Note: the PDK is modified. The flow below ran on ASAP7 with modified .lib files, in which the cells' delays, pin capacitances and power were randomly rescaled. The results are therefore not those of the original ASAP7. The other PDK files (.lef, .gds, wire RC) are unchanged.

File: src/rtl/regaccess_master.sv
// regaccess_master: SPI mode-0 initiator issuing one 16-bit frame
// {rw, regnum[6:0], data[7:0]} per request to the register-access slave.
// Read data is taken from the 8 miso bits sampled during the data byte.
module regaccess_master #(
   parameter int unsigned CLK_DIV  = 4,
   parameter int unsigned SS_SETUP = 2,
   parameter int unsigned SS_HOLD  = 2,
   parameter int unsigned SS_IDLE  = 2
) (
   input  logic       clk,
   input  logic       rst,
   input  logic       start,
   input  logic       rw,
   input  logic [6:0] regnum,
   input  logic [7:0] wdata,
   output logic       busy,
   output logic       done,
   output logic [7:0] rdata,
   output logic       ss,
   output logic       sclk,
   output logic       mosi,
   input  logic       miso
);

   localparam int unsigned M1   = (CLK_DIV > SS_SETUP) ? CLK_DIV : SS_SETUP;
   localparam int unsigned M2   = (SS_HOLD > SS_IDLE) ? SS_HOLD : SS_IDLE;
   localparam int unsigned MAXC = (M1 > M2) ? M1 : M2;
   localparam int unsigned CW   = $clog2(MAXC + 1);

   localparam logic [CW-1:0] SETUP_LAST = CW'(SS_SETUP - 1);
   localparam logic [CW-1:0] DIV_LAST   = CW'(CLK_DIV - 1);
   localparam logic [CW-1:0] HOLD_LAST  = CW'(SS_HOLD - 1);
   localparam logic [CW-1:0] IDLE_LAST  = CW'(SS_IDLE - 1);

   typedef enum logic [2:0] {
      S_IDLE,
      S_SETUP,
      S_SHIFT,
      S_HOLD,
      S_DONE,
      S_GAP
   } state_t;

   state_t          state;
   logic [CW-1:0]   cnt;
   logic [3:0]      bit_cnt;
   logic [15:0]     tx;
   logic [7:0]      rx;
   logic            rw_q;

   // Frame sequencer: all SPI pins, busy, done and rdata are registered here.
   always_ff @(posedge clk) begin
      if (rst) begin
         state   <= S_IDLE;
         cnt     <= '0;
         bit_cnt <= '0;
         tx      <= '0;
         rx      <= '0;
         rw_q    <= 1'b0;
         busy    <= 1'b0;
         done    <= 1'b0;
         rdata   <= '0;
         ss      <= 1'b1;
         sclk    <= 1'b0;
         mosi    <= 1'b0;
      end else begin
         done <= 1'b0;
         case (state)
            S_IDLE: begin
               ss   <= 1'b1;
               sclk <= 1'b0;
               if (start) begin
                  tx      <= {rw, regnum, (rw ? wdata : 8'h00)};
                  rw_q    <= rw;
                  mosi    <= rw;
                  busy    <= 1'b1;
                  ss      <= 1'b0;
                  cnt     <= '0;
                  bit_cnt <= '0;
                  state   <= S_SETUP;
               end
            end
            S_SETUP: begin
               if (cnt == SETUP_LAST) begin
                  cnt   <= '0;
                  state <= S_SHIFT;
               end else begin
                  cnt <= cnt + CW'(1);
               end
            end
            S_SHIFT: begin
               if (cnt == DIV_LAST) begin
                  cnt <= '0;
                  if (!sclk) begin
                     // rising edge: sample miso; the last 8 samples are the data byte
                     sclk <= 1'b1;
                     rx   <= {rx[6:0], miso};
                  end else begin
                     sclk <= 1'b0;
                     if (bit_cnt == 4'd15) begin
                        state <= S_HOLD;
                     end else begin
                        bit_cnt <= bit_cnt + 4'd1;
                        tx      <= {tx[14:0], 1'b0};
                        mosi    <= tx[14];
                     end
                  end
               end else begin
                  cnt <= cnt + CW'(1);
               end
            end
            S_HOLD: begin
               if (cnt == HOLD_LAST) begin
                  ss    <= 1'b1;
                  done  <= 1'b1;
                  if (!rw_q) begin
                     rdata <= rx;
                  end
                  state <= S_DONE;
               end else begin
                  cnt <= cnt + CW'(1);
               end
            end
            S_DONE: begin
               // the DONE cycle is the first of the SS_IDLE gap cycles
               if (SS_IDLE == 1) begin
                  busy  <= 1'b0;
                  mosi  <= 1'b0;
                  state <= S_IDLE;
               end else begin
                  cnt   <= CW'(1);
                  state <= S_GAP;
               end
            end
            S_GAP: begin
               if (cnt == IDLE_LAST) begin
                  busy  <= 1'b0;
                  mosi  <= 1'b0;
                  state <= S_IDLE;
               end else begin
                  cnt <= cnt + CW'(1);
               end
            end
            default: begin
               state <= S_IDLE;
               busy  <= 1'b0;
               ss    <= 1'b1;
               sclk  <= 1'b0;
               mosi  <= 1'b0;
            end
         endcase
      end
   end

endmodule
File: config.mk
export PLATFORM = asap7
export DESIGN_NAME = regaccess_master
export DESIGN_NICKNAME = d
export VERILOG_FILES = /design/src/rtl/regaccess_master.sv
export SDC_FILE = /design/constraint.sdc
export NUM_CORES = 1
export LEC_CHECK = 0
export ABC_AREA = 1
export BC_NLDM_LIB_FILES = /design/modified/asap7sc7p5t_AO_RVT_FF_nldm_211120.lib /design/modified/asap7sc7p5t_INVBUF_RVT_FF_nldm_220122.lib /design/modified/asap7sc7p5t_OA_RVT_FF_nldm_211120.lib /design/modified/asap7sc7p5t_SIMPLE_RVT_FF_nldm_211120.lib /design/modified/asap7sc7p5t_SEQ_RVT_FF_nldm_220123.lib
export BUFFER_PORTS_ARGS = -buffer_cell BUFx2_ASAP7_75t_R
export CAP_MARGIN = 20
export CORE_MARGIN = 2
export CORE_UTILIZATION = 45
export CORNER = BC
export DETAILED_ROUTE_END_ITERATION = 8
export HOLD_SLACK_MARGIN = 6.0
export PLACE_DENSITY = 0.65
export SETUP_SLACK_MARGIN = 30.0
export SKIP_CTS_REPAIR_TIMING = 1
export SYNTH_ARGS = -nofsm -noshare
export SYNTH_HDL_FRONTEND = slang
export SYNTH_SLANG_ARGS = --single-unit
File: constraint.sdc
# times in ps, capacitances in fF
create_clock -name clk -period 326 [get_ports clk]
set_input_delay 65.2 -clock clk [delete_from_list [all_inputs] [get_ports clk]]
set_output_delay 65.2 -clock clk [all_outputs]
set_load 1 [all_outputs]
File: asap7_excerpts/config.mk
# Excerpt of asap7/config.mk
# The design's config.mk overrides what is set with ?=.
export DONT_USE_CELLS          = *x1p*_ASAP7* *xp*_ASAP7*
export DONT_USE_CELLS          += SDF* ICG*
export MIN_ROUTING_LAYER       ?= M2
export MIN_CLK_ROUTING_LAYER   ?= M4
export MAX_ROUTING_LAYER       ?= M7
File: asap7_excerpts/tech.lef
# Excerpt of asap7/lef/asap7_tech_1x_201209.lef
LAYER M2
  TYPE ROUTING ;
  DIRECTION HORIZONTAL ;
  WIDTH 0.018 ;
  PITCH 0.045 0.036 ;
END M2
LAYER M3
  TYPE ROUTING ;
  DIRECTION VERTICAL ;
  PITCH 0.036 ;
  WIDTH 0.018 ;
END M3
LAYER M4
  TYPE ROUTING ;
  DIRECTION HORIZONTAL ;
  PITCH 0.048 ;
  WIDTH 0.024 ;
END M4
LAYER M5
  TYPE ROUTING ;
  DIRECTION VERTICAL ;
  PITCH 0.048 ;
  WIDTH 0.024 ;
END M5
LAYER M6
  TYPE ROUTING ;
  DIRECTION HORIZONTAL ;
  PITCH 0.064 ;
  WIDTH 0.032 ;
END M6
LAYER M7
  TYPE ROUTING ;
  DIRECTION VERTICAL ;
  PITCH 0.064 ;
  WIDTH 0.032 ;
  TYPE ROUTING ;
  DIRECTION VERTICAL ;
END M7
# Excerpt of asap7/lef/asap7sc7p5t_28_R_1x_220121a.lef
SITE asap7sc7p5t
  CLASS CORE ;
  SIZE 0.054 BY 0.270 ;
END asap7sc7p5t
File: asap7_excerpts/setRC.tcl
# Excerpt of asap7/setRC.tcl
# Resistance in kohm and capacitance in fF, per um of wire. Final timing uses extracted values instead.
set_layer_rc -layer M2 -resistance 4.62311E-02 -capacitance 1.84542E-01
set_layer_rc -layer M3 -resistance 3.63251E-02 -capacitance 1.53955E-01
set_layer_rc -layer M4 -resistance 2.03083E-02 -capacitance 1.89434E-01
set_layer_rc -layer M5 -resistance 1.93005E-02 -capacitance 1.71593E-01
set_layer_rc -layer M6 -resistance 1.18619E-02 -capacitance 1.76146E-01
set_layer_rc -layer M7 -resistance 1.25311E-02 -capacitance 1.47030E-01
set_wire_rc -signal -resistance 3.23151E-02 -capacitance 1.73323E-01
set_wire_rc -clock -resistance 5.13971E-02 -capacitance 1.44549E-01
File: asap7_excerpts/modified/cells.lib
/* modified .lib: these are not the original PDK's values */
/* An excerpt, not the whole library; the values are the modified ones that the flow read. Cells:
   for some kinds of gate, the type with the most total area after synthesis of run 1. Some cells of
   the worst setup path after synthesis of run 1 are included. Delay tables are given for some arcs
   of that path, cut to the rows and columns near its slews and loads. Further tables are examples,
   with their first few index points only. All files have the units and conditions of the first.
   Other cells, attributes and tables are omitted. */
/* /design/modified/asap7sc7p5t_AO_RVT_FF_nldm_211120.lib (modified) */
library (asap7sc7p5t_AO_RVT_FF_nldm_211120) {
  delay_model : table_lookup;
  capacitive_load_unit (1,ff);
  leakage_power_unit : "1pW";
  time_unit : "1ps";
  voltage_unit : "1V";
  nom_voltage : 0.77;
  lu_table_template (delay_template_7x7_x1) {
    variable_1 : input_net_transition;
    variable_2 : total_output_net_capacitance;
  }
  power_lut_template (power_template_7x7_x1) {
    variable_1 : input_transition_time;
    variable_2 : total_output_net_capacitance;
  }
  cell (AOI21x1_ASAP7_75t_R) {
    area : 0.11664;
    leakage_power () {
      value : 46.0518;
    }
    pin (Y) {
      direction : output;
      function : "(!A1 * !B) + (!A2 * !B)";
      timing () {
        related_pin : "A2";
        timing_sense : negative_unate;
        timing_type : combinational;
        cell_rise (delay_template_7x7_x1) {
          index_1 ("5, 10, 20");
          index_2 ("1.44, 2.88, 5.76, 11.52");
          values ( \
            "8.39977, 11.6938, 18.2009, 31.1836", \
            "9.48989, 12.7811, 19.2851, 32.325", \
            "11.3609, 14.919, 21.4873, 34.5081" \
          );
        }
      }
      internal_power () {
        related_pin : "B";
        when : "(!A1 * !A2)";
        rise_power (power_template_7x7_x1) {
          index_1 ("5, 10");
          index_2 ("0.36, 0.72, 1.44");
          values ( \
            "0.483952, 0.491077, 0.498482", \
            "0.475808, 0.479761, 0.486734" \
          );
        }
      }
    }
    pin (A1) {
      direction : input;
      capacitance : 1.23979;
    }
    pin (A2) {
      direction : input;
      capacitance : 1.08977;
    }
    pin (B) {
      direction : input;
      capacitance : 1.24162;
    }
  }
}
/* /design/modified/asap7sc7p5t_INVBUF_RVT_FF_nldm_220122.lib (modified) */
library (asap7sc7p5t_INVBUF_RVT_FF_nldm_211120) {
  lu_table_template (delay_template_7x7_x1) {
    variable_1 : input_net_transition;
    variable_2 : total_output_net_capacitance;
  }
  cell (BUFx12f_ASAP7_75t_R) {
    area : 0.26244;
    pin (Y) {
      direction : output;
      function : "A";
      timing () {
        related_pin : "A";
        timing_sense : positive_unate;
        timing_type : combinational;
        cell_rise (delay_template_7x7_x1) {
          index_1 ("5, 10, 20, 40");
          index_2 ("5.76, 11.52, 23.04");
          values ( \
            "10.4749, 12.1297, 14.991", \
            "11.8282, 13.4794, 16.3382", \
            "14.0427, 15.713, 18.5838", \
            "17.0776, 18.7756, 21.6949" \
          );
        }
      }
    }
    pin (A) {
      direction : input;
      capacitance : 2.31556;
    }
  }
  cell (BUFx6f_ASAP7_75t_R) {
    area : 0.1458;
    leakage_power () {
      value : 193.088;
    }
    pin (Y) {
      direction : output;
      function : "A";
    }
    pin (A) {
      direction : input;
      capacitance : 1.18651;
    }
  }
  cell (INVx1_ASAP7_75t_R) {
    area : 0.04374;
    leakage_power () {
      value : 13.0465;
    }
    pin (Y) {
      direction : output;
      function : "!A";
    }
    pin (A) {
      direction : input;
      capacitance : 0.540136;
    }
  }
  cell (INVx6_ASAP7_75t_R) {
    area : 0.11664;
    pin (Y) {
      direction : output;
      function : "!A";
      timing () {
        related_pin : "A";
        timing_sense : negative_unate;
        timing_type : combinational;
        cell_rise (delay_template_7x7_x1) {
          index_1 ("20, 40");
          index_2 ("5.76, 11.52");
          values ( \
            "6.70919, 9.25169", \
            "8.88223, 12.2797" \
          );
        }
      }
    }
    pin (A) {
      direction : input;
      capacitance : 3.05456;
    }
  }
}
/* /design/modified/asap7sc7p5t_OA_RVT_FF_nldm_211120.lib (modified) */
library (asap7sc7p5t_OA_RVT_FF_nldm_211120) {
  lu_table_template (delay_template_7x7_x1) {
    variable_1 : input_net_transition;
    variable_2 : total_output_net_capacitance;
  }
  cell (OAI21x1_ASAP7_75t_R) {
    area : 0.11664;
    leakage_power () {
      value : 80.5856;
    }
    pin (Y) {
      direction : output;
      function : "(!A1 * !A2) + (!B)";
      timing () {
        related_pin : "A2";
        timing_sense : negative_unate;
        timing_type : combinational;
        cell_fall (delay_template_7x7_x1) {
          index_1 ("5, 10, 20");
          index_2 ("0.72, 1.44");
          values ( \
            "5.52663, 6.86276", \
            "6.3359, 7.76059", \
            "7.529, 9.13878" \
          );
        }
      }
    }
    pin (A1) {
      direction : input;
      capacitance : 1.14007;
    }
    pin (A2) {
      direction : input;
      capacitance : 0.992606;
    }
    pin (B) {
      direction : input;
      capacitance : 1.26858;
    }
  }
}
/* /design/modified/asap7sc7p5t_SIMPLE_RVT_FF_nldm_211120.lib (modified) */
library (asap7sc7p5t_SIMPLE_RVT_FF_nldm_250407) {
  lu_table_template (delay_template_7x7) {
    variable_1 : input_net_transition;
    variable_2 : total_output_net_capacitance;
  }
  power_lut_template (power_template_7x7) {
    variable_1 : input_transition_time;
    variable_2 : total_output_net_capacitance;
  }
  cell (AND3x1_ASAP7_75t_R) {
    area : 0.08748;
    cell_leakage_power : 37.3997;
    leakage_power () {
      value : 37.3997;
    }
    pin (Y) {
      direction : output;
      function : "(A * B * C)";
      timing () {
        related_pin : "A";
        timing_sense : positive_unate;
        timing_type : combinational;
        cell_rise (delay_template_7x7) {
          index_1 ("5, 10");
          index_2 ("0.72, 1.44");
          values ( \
            "16.6758, 19.386", \
            "18.0052, 20.7004" \
          );
        }
      }
    }
    pin (A) {
      direction : input;
      capacitance : 0.627189;
    }
    pin (B) {
      direction : input;
      capacitance : 0.587949;
    }
    pin (C) {
      direction : input;
      capacitance : 0.6196;
    }
  }
  cell (NAND2x1_ASAP7_75t_R) {
    area : 0.08748;
    cell_leakage_power : 32.13;
    leakage_power () {
      value : 32.13;
    }
    pin (Y) {
      direction : output;
      function : "(!A) + (!B)";
      timing () {
        related_pin : "A";
        timing_sense : negative_unate;
        timing_type : combinational;
        cell_rise (delay_template_7x7) {
          index_1 ("5, 10");
          index_2 ("0.72, 1.44, 2.88");
          values ( \
            "6.51415, 8.19605, 11.4654", \
            "7.89094, 9.58289, 12.8745" \
          );
        }
      }
    }
    pin (A) {
      direction : input;
      capacitance : 1.03582;
    }
    pin (B) {
      direction : input;
      capacitance : 1.03733;
    }
  }
  cell (NOR2x1_ASAP7_75t_R) {
    area : 0.08748;
    cell_leakage_power : 22.9365;
    leakage_power () {
      value : 22.9365;
    }
    pin (Y) {
      direction : output;
      function : "(!A * !B)";
      internal_power () {
        related_pin : "B";
        rise_power (power_template_7x7) {
          index_1 ("5, 10");
          index_2 ("0.72, 1.44");
          values ( \
            "0.909132, 0.930142", \
            "0.885773, 0.903196" \
          );
        }
      }
    }
    pin (A) {
      direction : input;
      capacitance : 1.07855;
    }
    pin (B) {
      direction : input;
      capacitance : 1.09315;
    }
  }
  cell (NOR2x2_ASAP7_75t_R) {
    area : 0.1458;
    pin (Y) {
      direction : output;
      function : "(!A * !B)";
      timing () {
        related_pin : "B";
        timing_sense : negative_unate;
        timing_type : combinational;
        cell_fall (delay_template_7x7) {
          index_1 ("5, 10, 20, 40");
          index_2 ("2.88, 5.76");
          values ( \
            "5.39561, 7.83482", \
            "6.43071, 8.89826", \
            "8.0871, 11.0228", \
            "10.2551, 14.093" \
          );
        }
      }
    }
    pin (A) {
      direction : input;
      capacitance : 2.08723;
    }
    pin (B) {
      direction : input;
      capacitance : 2.20431;
    }
  }
  cell (XNOR2x2_ASAP7_75t_R) {
    area : 0.16038;
    cell_leakage_power : 71.0079;
    leakage_power () {
      value : 71.0079;
    }
    pin (Y) {
      direction : output;
      function : "(A * B) + (!A * !B)";
      timing () {
        related_pin : "A";
        timing_sense : non_unate;
        timing_type : combinational;
        cell_rise (delay_template_7x7) {
          index_1 ("5, 10, 20");
          index_2 ("1.44, 2.88, 5.76");
          values ( \
            "26.3338, 29.2134, 34.3833", \
            "27.8012, 30.6876, 35.8524", \
            "30.3694, 33.2522, 38.4302" \
          );
        }
      }
    }
    pin (A) {
      direction : input;
      capacitance : 0.963194;
    }
    pin (B) {
      direction : input;
      capacitance : 0.902763;
    }
  }
}
/* /design/modified/asap7sc7p5t_SEQ_RVT_FF_nldm_220123.lib (modified) */
library (asap7sc7p5t_SEQ_RVT_FF_nldm_220123) {
  lu_table_template (delay_template_7x7) {
    variable_1 : input_net_transition;
    variable_2 : total_output_net_capacitance;
  }
  power_lut_template (passive_power_template_7x1) {
    variable_1 : input_transition_time;
  }
  cell (DFFHQNx1_ASAP7_75t_R) {
    area : 0.2916;
    leakage_power () {
      value : 88.9118;
    }
    pin (QN) {
      direction : output;
      function : "IQN";
      timing () {
        related_pin : "CLK";
        timing_sense : non_unate;
        timing_type : rising_edge;
        cell_rise (delay_template_7x7) {
          index_1 ("5, 10");
          index_2 ("2.88, 5.76");
          values ( \
            "42.1076, 51.133", \
            "43.6315, 52.6772" \
          );
        }
      }
    }
    pin (CLK) {
      direction : input;
      capacitance : 0.433268;
      internal_power () {
        when : "(!D * !QN)";
        fall_power (passive_power_template_7x1) {
          index_1 ("5, 10");
          values ( \
            "1.1679, 1.15847" \
          );
        }
      }
    }
    pin (D) {
      direction : input;
      capacitance : 0.51572;
    }
    ff (IQN,IQNN) {
      clocked_on : "CLK";
      next_state : "!D";
    }
  }
}
Results with the modified .lib:
=== Word level (Yosys, flattened, before mapping) ===
Cells that the tools add are included.

* Flip-flop bits (word level): 47
* Bits in latches: 0
* Input port bits: 20
* Word-level logic and storage cells: 96
* Memories: 0
* Output and inout bits: 13
* Bits in writable memories: 0
* ROM bits: 0

* Mux-type cells: 39
* Reduce and logical (&&, ||, !) cells: 19
* Eq/ne operators: 17
* Bitwise operators: 7
* $lt $le $gt $ge: 0
* Shift-type cells: 0
* Multipliers: 0
* Divide/modulo/power cells: 0
* $add $sub $neg: 2

{| class="wikitable"
|+ Operators by type and width
! kind !! number
|-
| $mux W15 || 4
|-
| $mux W3 || 11
|-
| $pmux W15 S2 || 1
|-
| $ne A2 B2 Y1 const B || 9
|-
| $pmux W3 S6 || 1
|-
| $mux W4 || 4
|-
| $pmux W3 S5 || 1
|-
| $reduce_and A3 Y1 || 4
|-
| $reduce_or A4 Y1 || 3
|-
| $mux W1 || 11
|-
| $eq A3 B2 Y1 const B || 3
|-
| $mux W8 || 1
|-
| $pmux W4 S2 || 1
|-
| $not A1 Y1 || 7
|-
| $reduce_and A7 Y1 || 1
|-
| $eq A3 B1 Y1 const B || 2
|-
| $eq A3 B3 Y1 const B || 2
|-
| $pmux W1 S3 || 2
|-
| $reduce_and A2 Y1 || 3
|-
| $reduce_and A6 Y1 || 1
|-
| $reduce_and A5 Y1 || 1
|-
| $reduce_bool A5 Y1 || 1
|-
| $add A4 B1 Y4 const B || 1
|-
| $eq A4 B4 Y1 const B || 1
|-
| 7 further kinds || 8
|}

=== Depth between registers and ports, before layout ===
Gate-level depths: netlist of run 1.

* Depth in word-level cells: 5
* Depth in mapped cells: 9

=== Worst setup path before layout of run 1 ===
No wires, ideal clock.

* Path kind: register to register
* Start: register cnt[0]
* End: register bit_cnt[1]
* Arrival: 149.8 ps
* Setup slack: 161.3 ps
* Library setup time: 14.8 ps
* Stages on the path, launching flop included: 10
* Data required time: 311.2 ps
* Period minus slack after synthesis: 164.7 ps
* Cell sequence: DFFHQNx1 -> NOR2x2 -> INVx1 -> NOR2x2 -> AOI21x1 -> NOR3x2 -> INVx6 -> BUFx12f -> OAI21x1 -> NOR2x1

* Longest elaborated chain between the ends: 3

{| class="wikitable"
|+ RTL lines
! item !! line !! RTL
|-
| from (decl) || 45 || <nowiki>logic [CW-1:0] cnt;</nowiki>
|-
| from (signal assigned) || 88 || <nowiki>cnt <= cnt + CW'(1);</nowiki>
|-
| from (signal assigned) || 109 || <nowiki>cnt <= cnt + CW'(1);</nowiki>
|-
| from (signal assigned) || 121 || <nowiki>cnt <= cnt + CW'(1);</nowiki>
|-
| $eq A3 B2 Y1 || 92 || <nowiki>if (cnt == DIV_LAST) begin</nowiki>
|-
| $ne A2 B2 Y1 (no line) || -- ||
|-
| $reduce_and A5 Y1 (no line) || -- ||
|-
| to (signal assigned) || 103 || <nowiki>bit_cnt <= bit_cnt + 4'd1;</nowiki>
|-
| to (decl) || 46 || <nowiki>logic [3:0] bit_cnt;</nowiki>
|}

No other way between the ends.
A chain may end at the register's enable or synchronous reset.

=== Worst setup path after layout of run 1 ===
* Start: register state[0]
* End: register tx[3]

* Longest elaborated chain between the ends: 3
* Elaborated cells on any way between the ends: 9
* Classes of those cells: eq/ne (5); mux (1); reduce/logical (3)

{| class="wikitable"
|+ RTL lines
! item !! line !! RTL
|-
| from (decl) || 44 || <nowiki>state_t state;</nowiki>
|-
| from (signal assigned) || 54 || <nowiki>state <= S_IDLE;</nowiki>
|-
| from (signal assigned) || 80 || <nowiki>state <= S_SETUP;</nowiki>
|-
| from (signal assigned) || 86 || <nowiki>state <= S_SHIFT;</nowiki>
|-
| $eq A3 B2 Y1 / $logic_not A3 Y1 (equally long branches) || 68 || <nowiki>case (state)</nowiki>
|-
| $ne A2 B2 Y1 (no line) / $reduce_bool A2 Y1 (equally long branches) || -- ||
|-
| $reduce_and A5 Y1 (no line) || -- ||
|-
| to (signal assigned) || 73 || <nowiki>tx <= {rw, regnum, (rw ? wdata : 8'h00)};</nowiki>
|-
| to (signal assigned) || 104 || <nowiki>tx <= {tx[14:0], 1'b0};</nowiki>
|-
| to (decl) || 47 || <nowiki>logic [15:0] tx;</nowiki>
|}

Parallel ways exist; a longest one is shown, timed or not.

=== Cells and area after synthesis of run 1, for the excerpt's cell types ===
{| class="wikitable"
|+ Instances and area
! library cell !! number !! area (um^2)
|-
| DFFHQNx1 || 47 || 13.705
|-
| NOR2x1 || 68 || 5.949
|-
| AOI21x1 || 32 || 3.732
|-
| INVx1 || 65 || 2.843
|-
| OAI21x1 || 24 || 2.799
|-
| NAND2x1 || 19 || 1.662
|-
| BUFx6f || 4 || 0.583
|-
| NOR2x2 || 3 || 0.437
|-
| BUFx12f || 1 || 0.262
|-
| INVx6 || 2 || 0.233
|-
| XNOR2x2 || 1 || 0.160
|-
| AND3x1 || 1 || 0.087
|-
| other types (15) || 70 || 8.617
|-
| total || 337 || 41.072
|}

=== Worst setup path after synthesis of run 1, arc by arc ===
No wires, ideal clock.

* Path kind: register to register
* Clock arrival at the launching flip-flop: 0.0 ps

{| class="wikitable"
|+ Arc by arc
! library cell !! timing arc !! edges !! input transition (ps) !! fanout !! load capacitance (fF) !! arc delay (ps)
|-
| DFFHQNx1 || CLK->QN || rise->rise || 0.0 || 5 || 5.43 || 48.6
|-
| NOR2x2 || A->Y || rise->fall || 39.8 || 3 || 2.46 || 11.1
|-
| INVx1 || A->Y || fall->rise || 12.2 || 1 || 2.20 || 8.1
|-
| NOR2x2 || B->Y || rise->fall || 11.2 || 3 || 4.96 || 8.5
|-
| AOI21x1 || A2->Y || fall->rise || 13.7 || 3 || 5.01 || 18.4
|-
| NOR3x2 || A->Y || rise->fall || 30.5 || 10 || 12.42 || 19.7
|-
| INVx6 || A->Y || fall->rise || 28.4 || 9 || 10.25 || 9.9
|-
| BUFx12f || A->Y || rise->rise || 12.2 || 10 || 10.73 || 13.7
|-
| OAI21x1 || A2->Y || rise->fall || 8.9 || 1 || 1.09 || 6.9
|-
| NOR2x1 || B->Y || fall->rise || 12.3 || 1 || 0.52 || 5.0
|}

* Arrival: 149.8 ps
* Data required time: 311.2 ps
* Setup slack: 161.3 ps

Results with the modified .lib:
==> out/metrics.json, run 1 <==
{
  "report.final.hold_viol_count": {"value": 0},
  "min_period": {"value": 205, "unit": "ps"},
  "maxSlewViolCount": {"value": 0},
  "synth_seq_cells": {"value": 47},
  "count_of_buffering_cells_on_the_critical_path_with_inverters_included": {"value": 1},
  "syn_area_per_cell": {"value": 0.122, "unit": "um2"},
  "share_seq_of_total_power": {"value": 0.453},
  "dr_total_vias": {"value": 2553},
  "insertion_delay_of_the_later_clocked_pin_in_the_worst_skew_pair": {"value": 35, "unit": "ps"},
  "layout-area-overhead-vs-synth": {"value": 8.45, "unit": "%"},
  "timing.critical_path.to_type": {"value": "register"},
  "switching_share": {"value": 0.351},
  "maxCapViolCount": {"value": 0},
  "part_of_the_yosys_area_used_for_sequential_elements": {"value": 0.334},
  "irDropWorstVdd": {"value": 5.74, "unit": "mV"},
  "p_comb_frac": {"value": 0.460},
  "fin_setup_tns": {"value": 0, "unit": "ps"},
  "grt_max_degree": {"value": 29},
  "tritoncts": {"value": "built"},
  "core.rowCount": {"value": 34},
  "grt-ovfl-total": {"value": 0},
  "crit_chain": {"value": "NAND3x2, BUFx3, NAND2x1, OAI22x1, OAI21x1, NOR2x1"},
  "port_buffers": {"value": 32},
  "worst-endpoint-arrival": {"value": 232, "unit": "ps"},
  "synth.top_cells.by_count": {"value": "NOR2x1_ASAP7_75t_R, INVx1_ASAP7_75t_R, DFFHQNx1_ASAP7_75t_R, AOI21x1_ASAP7_75t_R, OAI21x1_ASAP7_75t_R"},
  "design.portCount": {"value": 33},
  "leakage": {"value": 14.2, "unit": "nW"},
  "gp_weighted_congestion": {"value": 0.545},
  "synthTopCellsByArea": {"value": "DFFHQNx1_ASAP7_75t_R, NOR2x1_ASAP7_75t_R, AOI21x1_ASAP7_75t_R"},
  "post-route-period-util": {"value": 0.628},
  "die-height": {"value": 13.6, "unit": "um"},
  "critPathTopFamily": {"value": "flip-flops"},
  "synth_largest_area_cell": {"value": "DFFHQNx1_ASAP7_75t_R"},
  "average_wire_per_standard_cell": {"value": 1.49, "unit": "um"},
  "drive_gt1_frac": {"value": 0.178},
  "grt_pass1_wl": {"value": 1090, "unit": "um"},
  "critPathKind": {"value": "reg -> reg"},
  "cp_max_fo": {"value": 28},
  "worst_ep_required": {"value": 353, "unit": "ps"},
  "antenna_cells_inserted": {"value": 0},
  "post-route-cell-area": {"value": 44.5, "unit": "um2"},
  "drt-vias-per-instance": {"value": 5.90},
  "cts.sinks": {"value": 47},
  "switchingPower": {"value": 427, "unit": "uW"},
  "fin_nets": {"value": 384},
  "number_of_cells_on_the_critical_path": {"value": 6},
  "critPathSlowestCell": {"value": "DFFHQNx1_ASAP7_75t_R"},
  "power.density": {"value": 27400, "unit": "nW/um2"},
  "htree_levels": {"value": 2},
  "wirelength": {"value": 646, "unit": "um"},
  "synth_most_common_cell": {"value": "NOR2x1_ASAP7_75t_R"},
  "ys_types": {"value": 27},
  "chipWidth": {"value": 13.6, "unit": "um"},
  "synth_xor_xnor_area_share": {"value": 0.00781},
  "synthesis.nets": {"value": 357},
  "drt_iter0_markers": {"value": 60},
  "clock_power_share": {"value": 0.087},
  "slew_headroom": {"value": 0.689},
  "clockBufferDepth": {"value": 2},
  "clk_pin_slew_worst_paths": {"value": 25, "unit": "ps"},
  "rsz0062_at_grt": {"value": "false"},
  "report.final.setup_viol": {"value": 0},
  "worst_hold_path_cells": {"value": 1},
  "root_buffer": {"value": "BUFx2_ASAP7_75t_R"},
  "dpl_cell_area": {"value": 44.0, "unit": "um2"},
  "fin_worst_skew": {"value": 3.51, "unit": "ps"},
  "hold-worst-slack": {"value": 33.8, "unit": "ps"},
  "postRouteAntennaNets": {"value": 0},
  "netlist_area": {"value": 41.1, "unit": "um2"},
  "synth_simple_gate_area_share": {"value": 0.285},
  "drt-pass1-iter-count": {"value": 3},
  "adder_cell_fraction_of_synth_area": {"value": 0},
  "worst_r2r_path_depth": {"value": 6},
  "run_status": {"value": "finished, final reports clean"},
  "floorplan.core_area": {"value": 86.8, "unit": "um2"},
  "worst_pin_slew": {"value": 99.6, "unit": "ps"},
  "max_freq": {"value": 4880, "unit": "MHz"},
  "vias_in_the_first_global_route": {"value": 2432},
  "netlist.area_leader.share": {"value": 0.334},
  "synthFlopType": {"value": "DFFHQNx1_ASAP7_75t_R"},
  "async_reset_ff_frac": {"value": 0},
  "synth.yosys.warnings": {"value": 1},
  "worst_path_largest_cell_delay": {"value": 73, "unit": "ps"},
  "cts_made_buffers": {"value": 5},
  "postSynthCellCount": {"value": 337},
  "synth_compound_gate_area_share": {"value": 0.258},
  "start_util": {"value": 0.473},
  "grt_use_total": {"value": 0.0446},
  "multi_input_area": {"value": 22.6, "unit": "um2"},
  "hold_path.class": {"value": "reg -> reg"},
  "utilization_after_layout": {"value": 0.513},
  "dp_hpwl": {"value": 505, "unit": "um"},
  "setup.worst_path.start_class": {"value": "register"},
  "post-route-drc-count": {"value": 0},
  "fp.dieArea": {"value": 184, "unit": "um2"},
  "fillers": {"value": 485},
  "intPower": {"value": 791, "unit": "uW"},
  "main_combinational_cell_family_by_area_after_synthesis": {"value": "simple AND/OR/NAND/NOR gates"},
  "sequential_cell_area": {"value": 13.7, "unit": "um2"},
  "finalPower": {"value": 1.22, "unit": "mW"}
}
==> layout by cell type, fill, tap and decap left out, types with 2 or more instances in the layout <==
cell,n
DFFHQNx1_ASAP7_75t_R,47
BUFx3_ASAP7_75t_R,2
INVx1_ASAP7_75t_R,65
NOR3x1_ASAP7_75t_R,15
NOR2x2_ASAP7_75t_R,3
INVx6_ASAP7_75t_R,2
OAI21x1_ASAP7_75t_R,24
BUFx2_ASAP7_75t_R,38
NOR2x1_ASAP7_75t_R,68
AOI21x1_ASAP7_75t_R,32
OAI22x1_ASAP7_75t_R,7
NAND3x2_ASAP7_75t_R,2
INVx3_ASAP7_75t_R,2
OA21x2_ASAP7_75t_R,10
AO21x1_ASAP7_75t_R,20
NAND2x1_ASAP7_75t_R,19
==> cell type report <==
cell class | count | area share
multi-input cells | 208 | 0.508
clock buffers | 6 | 0.00982
flip-flops and latches | 47 | 0.308
well taps | 68 | 0.0445
repair buffers | 34 | 0.0563
clock inverters | 2 | 0.00327
inverters | 68 | 0.0704
==> flip-flops by register name, indices dropped and copies added (netlist names), 3 cells and up <==
| signal | flops |
|---|---|
| bit_cnt | 4 |
| rdata | 8 |
| cnt | 3 |
| rx | 8 |
| state | 3 |
| tx | 15 |
==> final timing paths <==
| path | from | endpoint | slack, ps |
|---|---|---|---|
| max | state[0] | tx[3] | 121 |
| min | ss | ss | 34 |
| max reg2reg | state[0] | tx[3] | 121 |
| min reg2reg | ss | ss | 34 |
==> worst reg2reg max path: cells and delay by family, from the launching register on <==
kind / cells / stage delay [ps]
and+or+nand+nor: 3 / 67
buffers and inverters: 1 / 35
DFF: 1 / 73
AOI/OAI and AO/OA: 2 / 23
==> metal layers <==
layer  wire [um]  GRT usage
M7             0          0
M6             0          0
M5            21     0.0123
M4            49     0.0170
M3           298     0.0849
M2           276      0.103
==> per-stage QoR <==
| step | instances | setup WS [ps] |
|---|---|---|
| 2_1_floorplan | 337 | 161 |
| 3_3_place_gp | 425 | 121 |
| 3_5_place_dp | 425 | 118 |
| 4_1_cts | 433 | 119 |
| 5_1_grt | 433 | 110 |
| 6_report | 433 | 121 |
==> power groups by stage <==
stage | sequential (mW) | clock (mW) | combinational, mW
final | 0.552 | 0.105 | 0.561
after global routing | 0.557 | 0.114 | 0.589
after CTS | 0.553 | 0.108 | 0.565
after detailed placement | 0.568 | 0 | 0.564
after global placement | 0.568 | 0 | 0.562
after floorplan | 0.545 | 0 | 0.581
==> cells by family (layout without fill, tap and decap cells) <==
family	Yosys count	after routing
AND/OR/NAND/NOR	111	111
AO/OA/AOI/OAI	95	95
buffers and inverters	82	110
flip-flops	47	47
XOR/XNOR	2	2
Note: power is estimated with default switching activity, not from simulation.
==> run 2, diff against run 1 <==
PLACE_DENSITY = 0.68   (was 0.65)
clock period = 175 ps   (was 326 ps; I/O delays follow)
Results with the modified .lib:
==> out/metrics.json, run 2 (synthesis gave the netlist of run 1 again) <==
{
  "run_status": {"value": "finished, final reports clean"},
  "report.final.setup_viol": {"value": 0},
  "place_worst_setup_slack": {"value": 8.76, "unit": "ps"},
  "die-height": {"value": 13.6, "unit": "um"},
  "report.final.hold_viol_count": {"value": 0},
  "design.portCount": {"value": 33},
  "dp_cells": {"value": 435},
  "critPathSlowestCell": {"value": "DFFHQNx2_ASAP7_75t_R"},
  "fin_worst_skew": {"value": 3.05, "unit": "ps"},
  "dp_hpwl": {"value": 506, "unit": "um"},
  "postRouteAntennaNets": {"value": 0},
  "post-route-drc-count": {"value": 0},
  "clk_pin_slew_worst_paths": {"value": 23, "unit": "ps"},
  "grt-ovfl-total": {"value": 0},
  "grt_use_total": {"value": 0.0446},
  "antenna_cells_inserted": {"value": 0},
  "fin_cells": {"value": 457},
  "port_buffers": {"value": 32},
  "cp_max_fo": {"value": 12},
  "crit_chain": {"value": "NAND3x2, BUFx6f, NAND2x2, OAI22x1, OAI21x1, NOR2x1"},
  "cts.sinks": {"value": 47},
  "leakage": {"value": 17.2, "unit": "nW"},
  "count_of_buffering_cells_on_the_critical_path_with_inverters_included": {"value": 1},
  "maxSlewViolCount": {"value": 0},
  "max_freq": {"value": 6840, "unit": "MHz"},
  "reg2reg_slack": {"value": 29, "unit": "ps"},
  "clockBufferDepth": {"value": 2},
  "average_wire_per_standard_cell": {"value": 1.50, "unit": "um"},
  "worst_path_largest_cell_delay": {"value": 56, "unit": "ps"},
  "insertion_delay_of_the_later_clocked_pin_in_the_worst_skew_pair": {"value": 34, "unit": "ps"},
  "drt_iter0_markers": {"value": 28},
  "core.rowCount": {"value": 34},
  "setup.worst_path.start_class": {"value": "register"},
  "worstHoldStart": {"value": "miso"},
  "start_util": {"value": 0.473},
  "mostFrequentLayoutCells": {"value": "NOR2x1_ASAP7_75t_R, INVx1_ASAP7_75t_R, DFFHQNx1_ASAP7_75t_R"},
  "slew_headroom": {"value": 0.784},
  "tritoncts": {"value": "built"},
  "vias_in_the_first_global_route": {"value": 2494},
  "fillers": {"value": 474},
  "drt-vias-per-instance": {"value": 5.91},
  "gp_weighted_congestion": {"value": 0.546},
  "power.density": {"value": 54000, "unit": "nW/um2"},
  "critPathTopFamily": {"value": "flip-flops"},
  "critPathKind": {"value": "reg -> reg"},
  "min_period": {"value": 146, "unit": "ps"},
  "final.setup.worst_slack": {"value": 28.8, "unit": "ps"},
  "hold-worst-slack": {"value": 11.5, "unit": "ps"},
  "worst-endpoint-arrival": {"value": 174, "unit": "ps"},
  "worst_ep_required": {"value": 203, "unit": "ps"},
  "grt_max_degree": {"value": 26},
  "fin_setup_tns": {"value": 0, "unit": "ps"},
  "top_regs": {"value": "tx (15), rdata (8), rx (8)"},
  "chipWidth": {"value": 13.6, "unit": "um"},
  "drive_gt1_frac": {"value": 0.270},
  "maxCapViolCount": {"value": 0},
  "root_buffer": {"value": "BUFx2_ASAP7_75t_R"},
  "hold_path.class": {"value": "in -> reg"},
  "fin_nets": {"value": 409},
  "final_common_cell": {"value": "NOR2x1_ASAP7_75t_R"},
  "timing.rr.start": {"value": "state[2]"},
  "dr_total_vias": {"value": 2701},
  "worst_setup_sp": {"value": "state[2]"},
  "drt-pass1-iter-count": {"value": 2},
  "htree_levels": {"value": 2},
  "timing.critical_path.to_type": {"value": "register"},
  "fp.dieArea": {"value": 184, "unit": "um2"},
  "rsz0062_at_grt": {"value": "true"},
  "layout-area-overhead-vs-synth": {"value": 16.7, "unit": "%"},
  "cts_made_buffers": {"value": 5},
  "grt_pass1_wl": {"value": 1100, "unit": "um"},
  "wirelength": {"value": 686, "unit": "um"},
  "largest_register_by_flop_count": {"value": "tx"},
  "max_reg_flops": {"value": 15},
  "irDropWorstVdd": {"value": 13.2, "unit": "mV"},
  "floorplan.core_area": {"value": 86.8, "unit": "um2"},
  "worst_pin_slew": {"value": 69.1, "unit": "ps"},
  "post-route-period-util": {"value": 0.835}
}
==> run 2: changes by cell type in the layout (fill, tap and decap cells not counted), moves of 4 or more <==
cell	delta
BUFx3_ASAP7_75t_R	+18
INVx2_ASAP7_75t_R	+4
DFFHQNx1_ASAP7_75t_R	-5
DFFHQNx2_ASAP7_75t_R	+5
BUFx6f_ASAP7_75t_R	+7
INVx1_ASAP7_75t_R	-4
==> run 2: final timing paths <==
| kind | to | depth (start not counted) |
|---|---|---|
| setup reg to reg | tx[4] | 6 |
| setup / recovery | tx[4] | 6 |
| hold reg to reg | ss | 1 |
| hold / removal | rx[0] | 2 |
==> run 2: report_power, final <==
group	switching, mW	internal [mW]
combinational	0.656	0.655
clock	0.110	0.165
sequential	0.0745	0.930
==> run 2: final cells by class <==
| class | count | area [um2] | share of cell area |
|---|---|---|---|
| multi-input combinational | 208 | 23.1 | 0.482 |
| clock buffer | 7 | 0.773 | 0.0161 |
| timing repair buffer | 59 | 5.10 | 0.106 |
| sequential | 47 | 13.8 | 0.287 |
| tap | 68 | 1.98 | 0.0414 |
| inverter | 68 | 3.19 | 0.0666 |
==> run 2: layer usage <==
layer	vias up	wire length, um	track usage
M1	1152	-	-
M2	1441	293	0.105
M3	83	322	0.0820
M4	25	50	0.0197
M5	0	19	0.0114
M6	0	0	0
M7	-	0	0
==> run 2: stage by stage <==
| stage | power (mW) | instance area (um2) | utilization |
|---|---|---|---|
| finish | 2.59 | 47.9 | 0.553 |
| global route | 2.67 | 47.9 | 0.553 |
| CTS | 2.44 | 45.8 | 0.528 |
| detailed placement | 2.18 | 45.0 | 0.519 |
| global placement | 2.18 | 45.0 | 0.519 |
| floorplan | 2.10 | 41.2 | - |
==> run 2: worst register-to-register path: cells and delay by family, from the launching register on <==
kind	cells	stage delay, ps
AOI/OAI and AO/OA	2	20
buffers and inverters	1	18
DFF	1	56
and+or+nand+nor	3	47
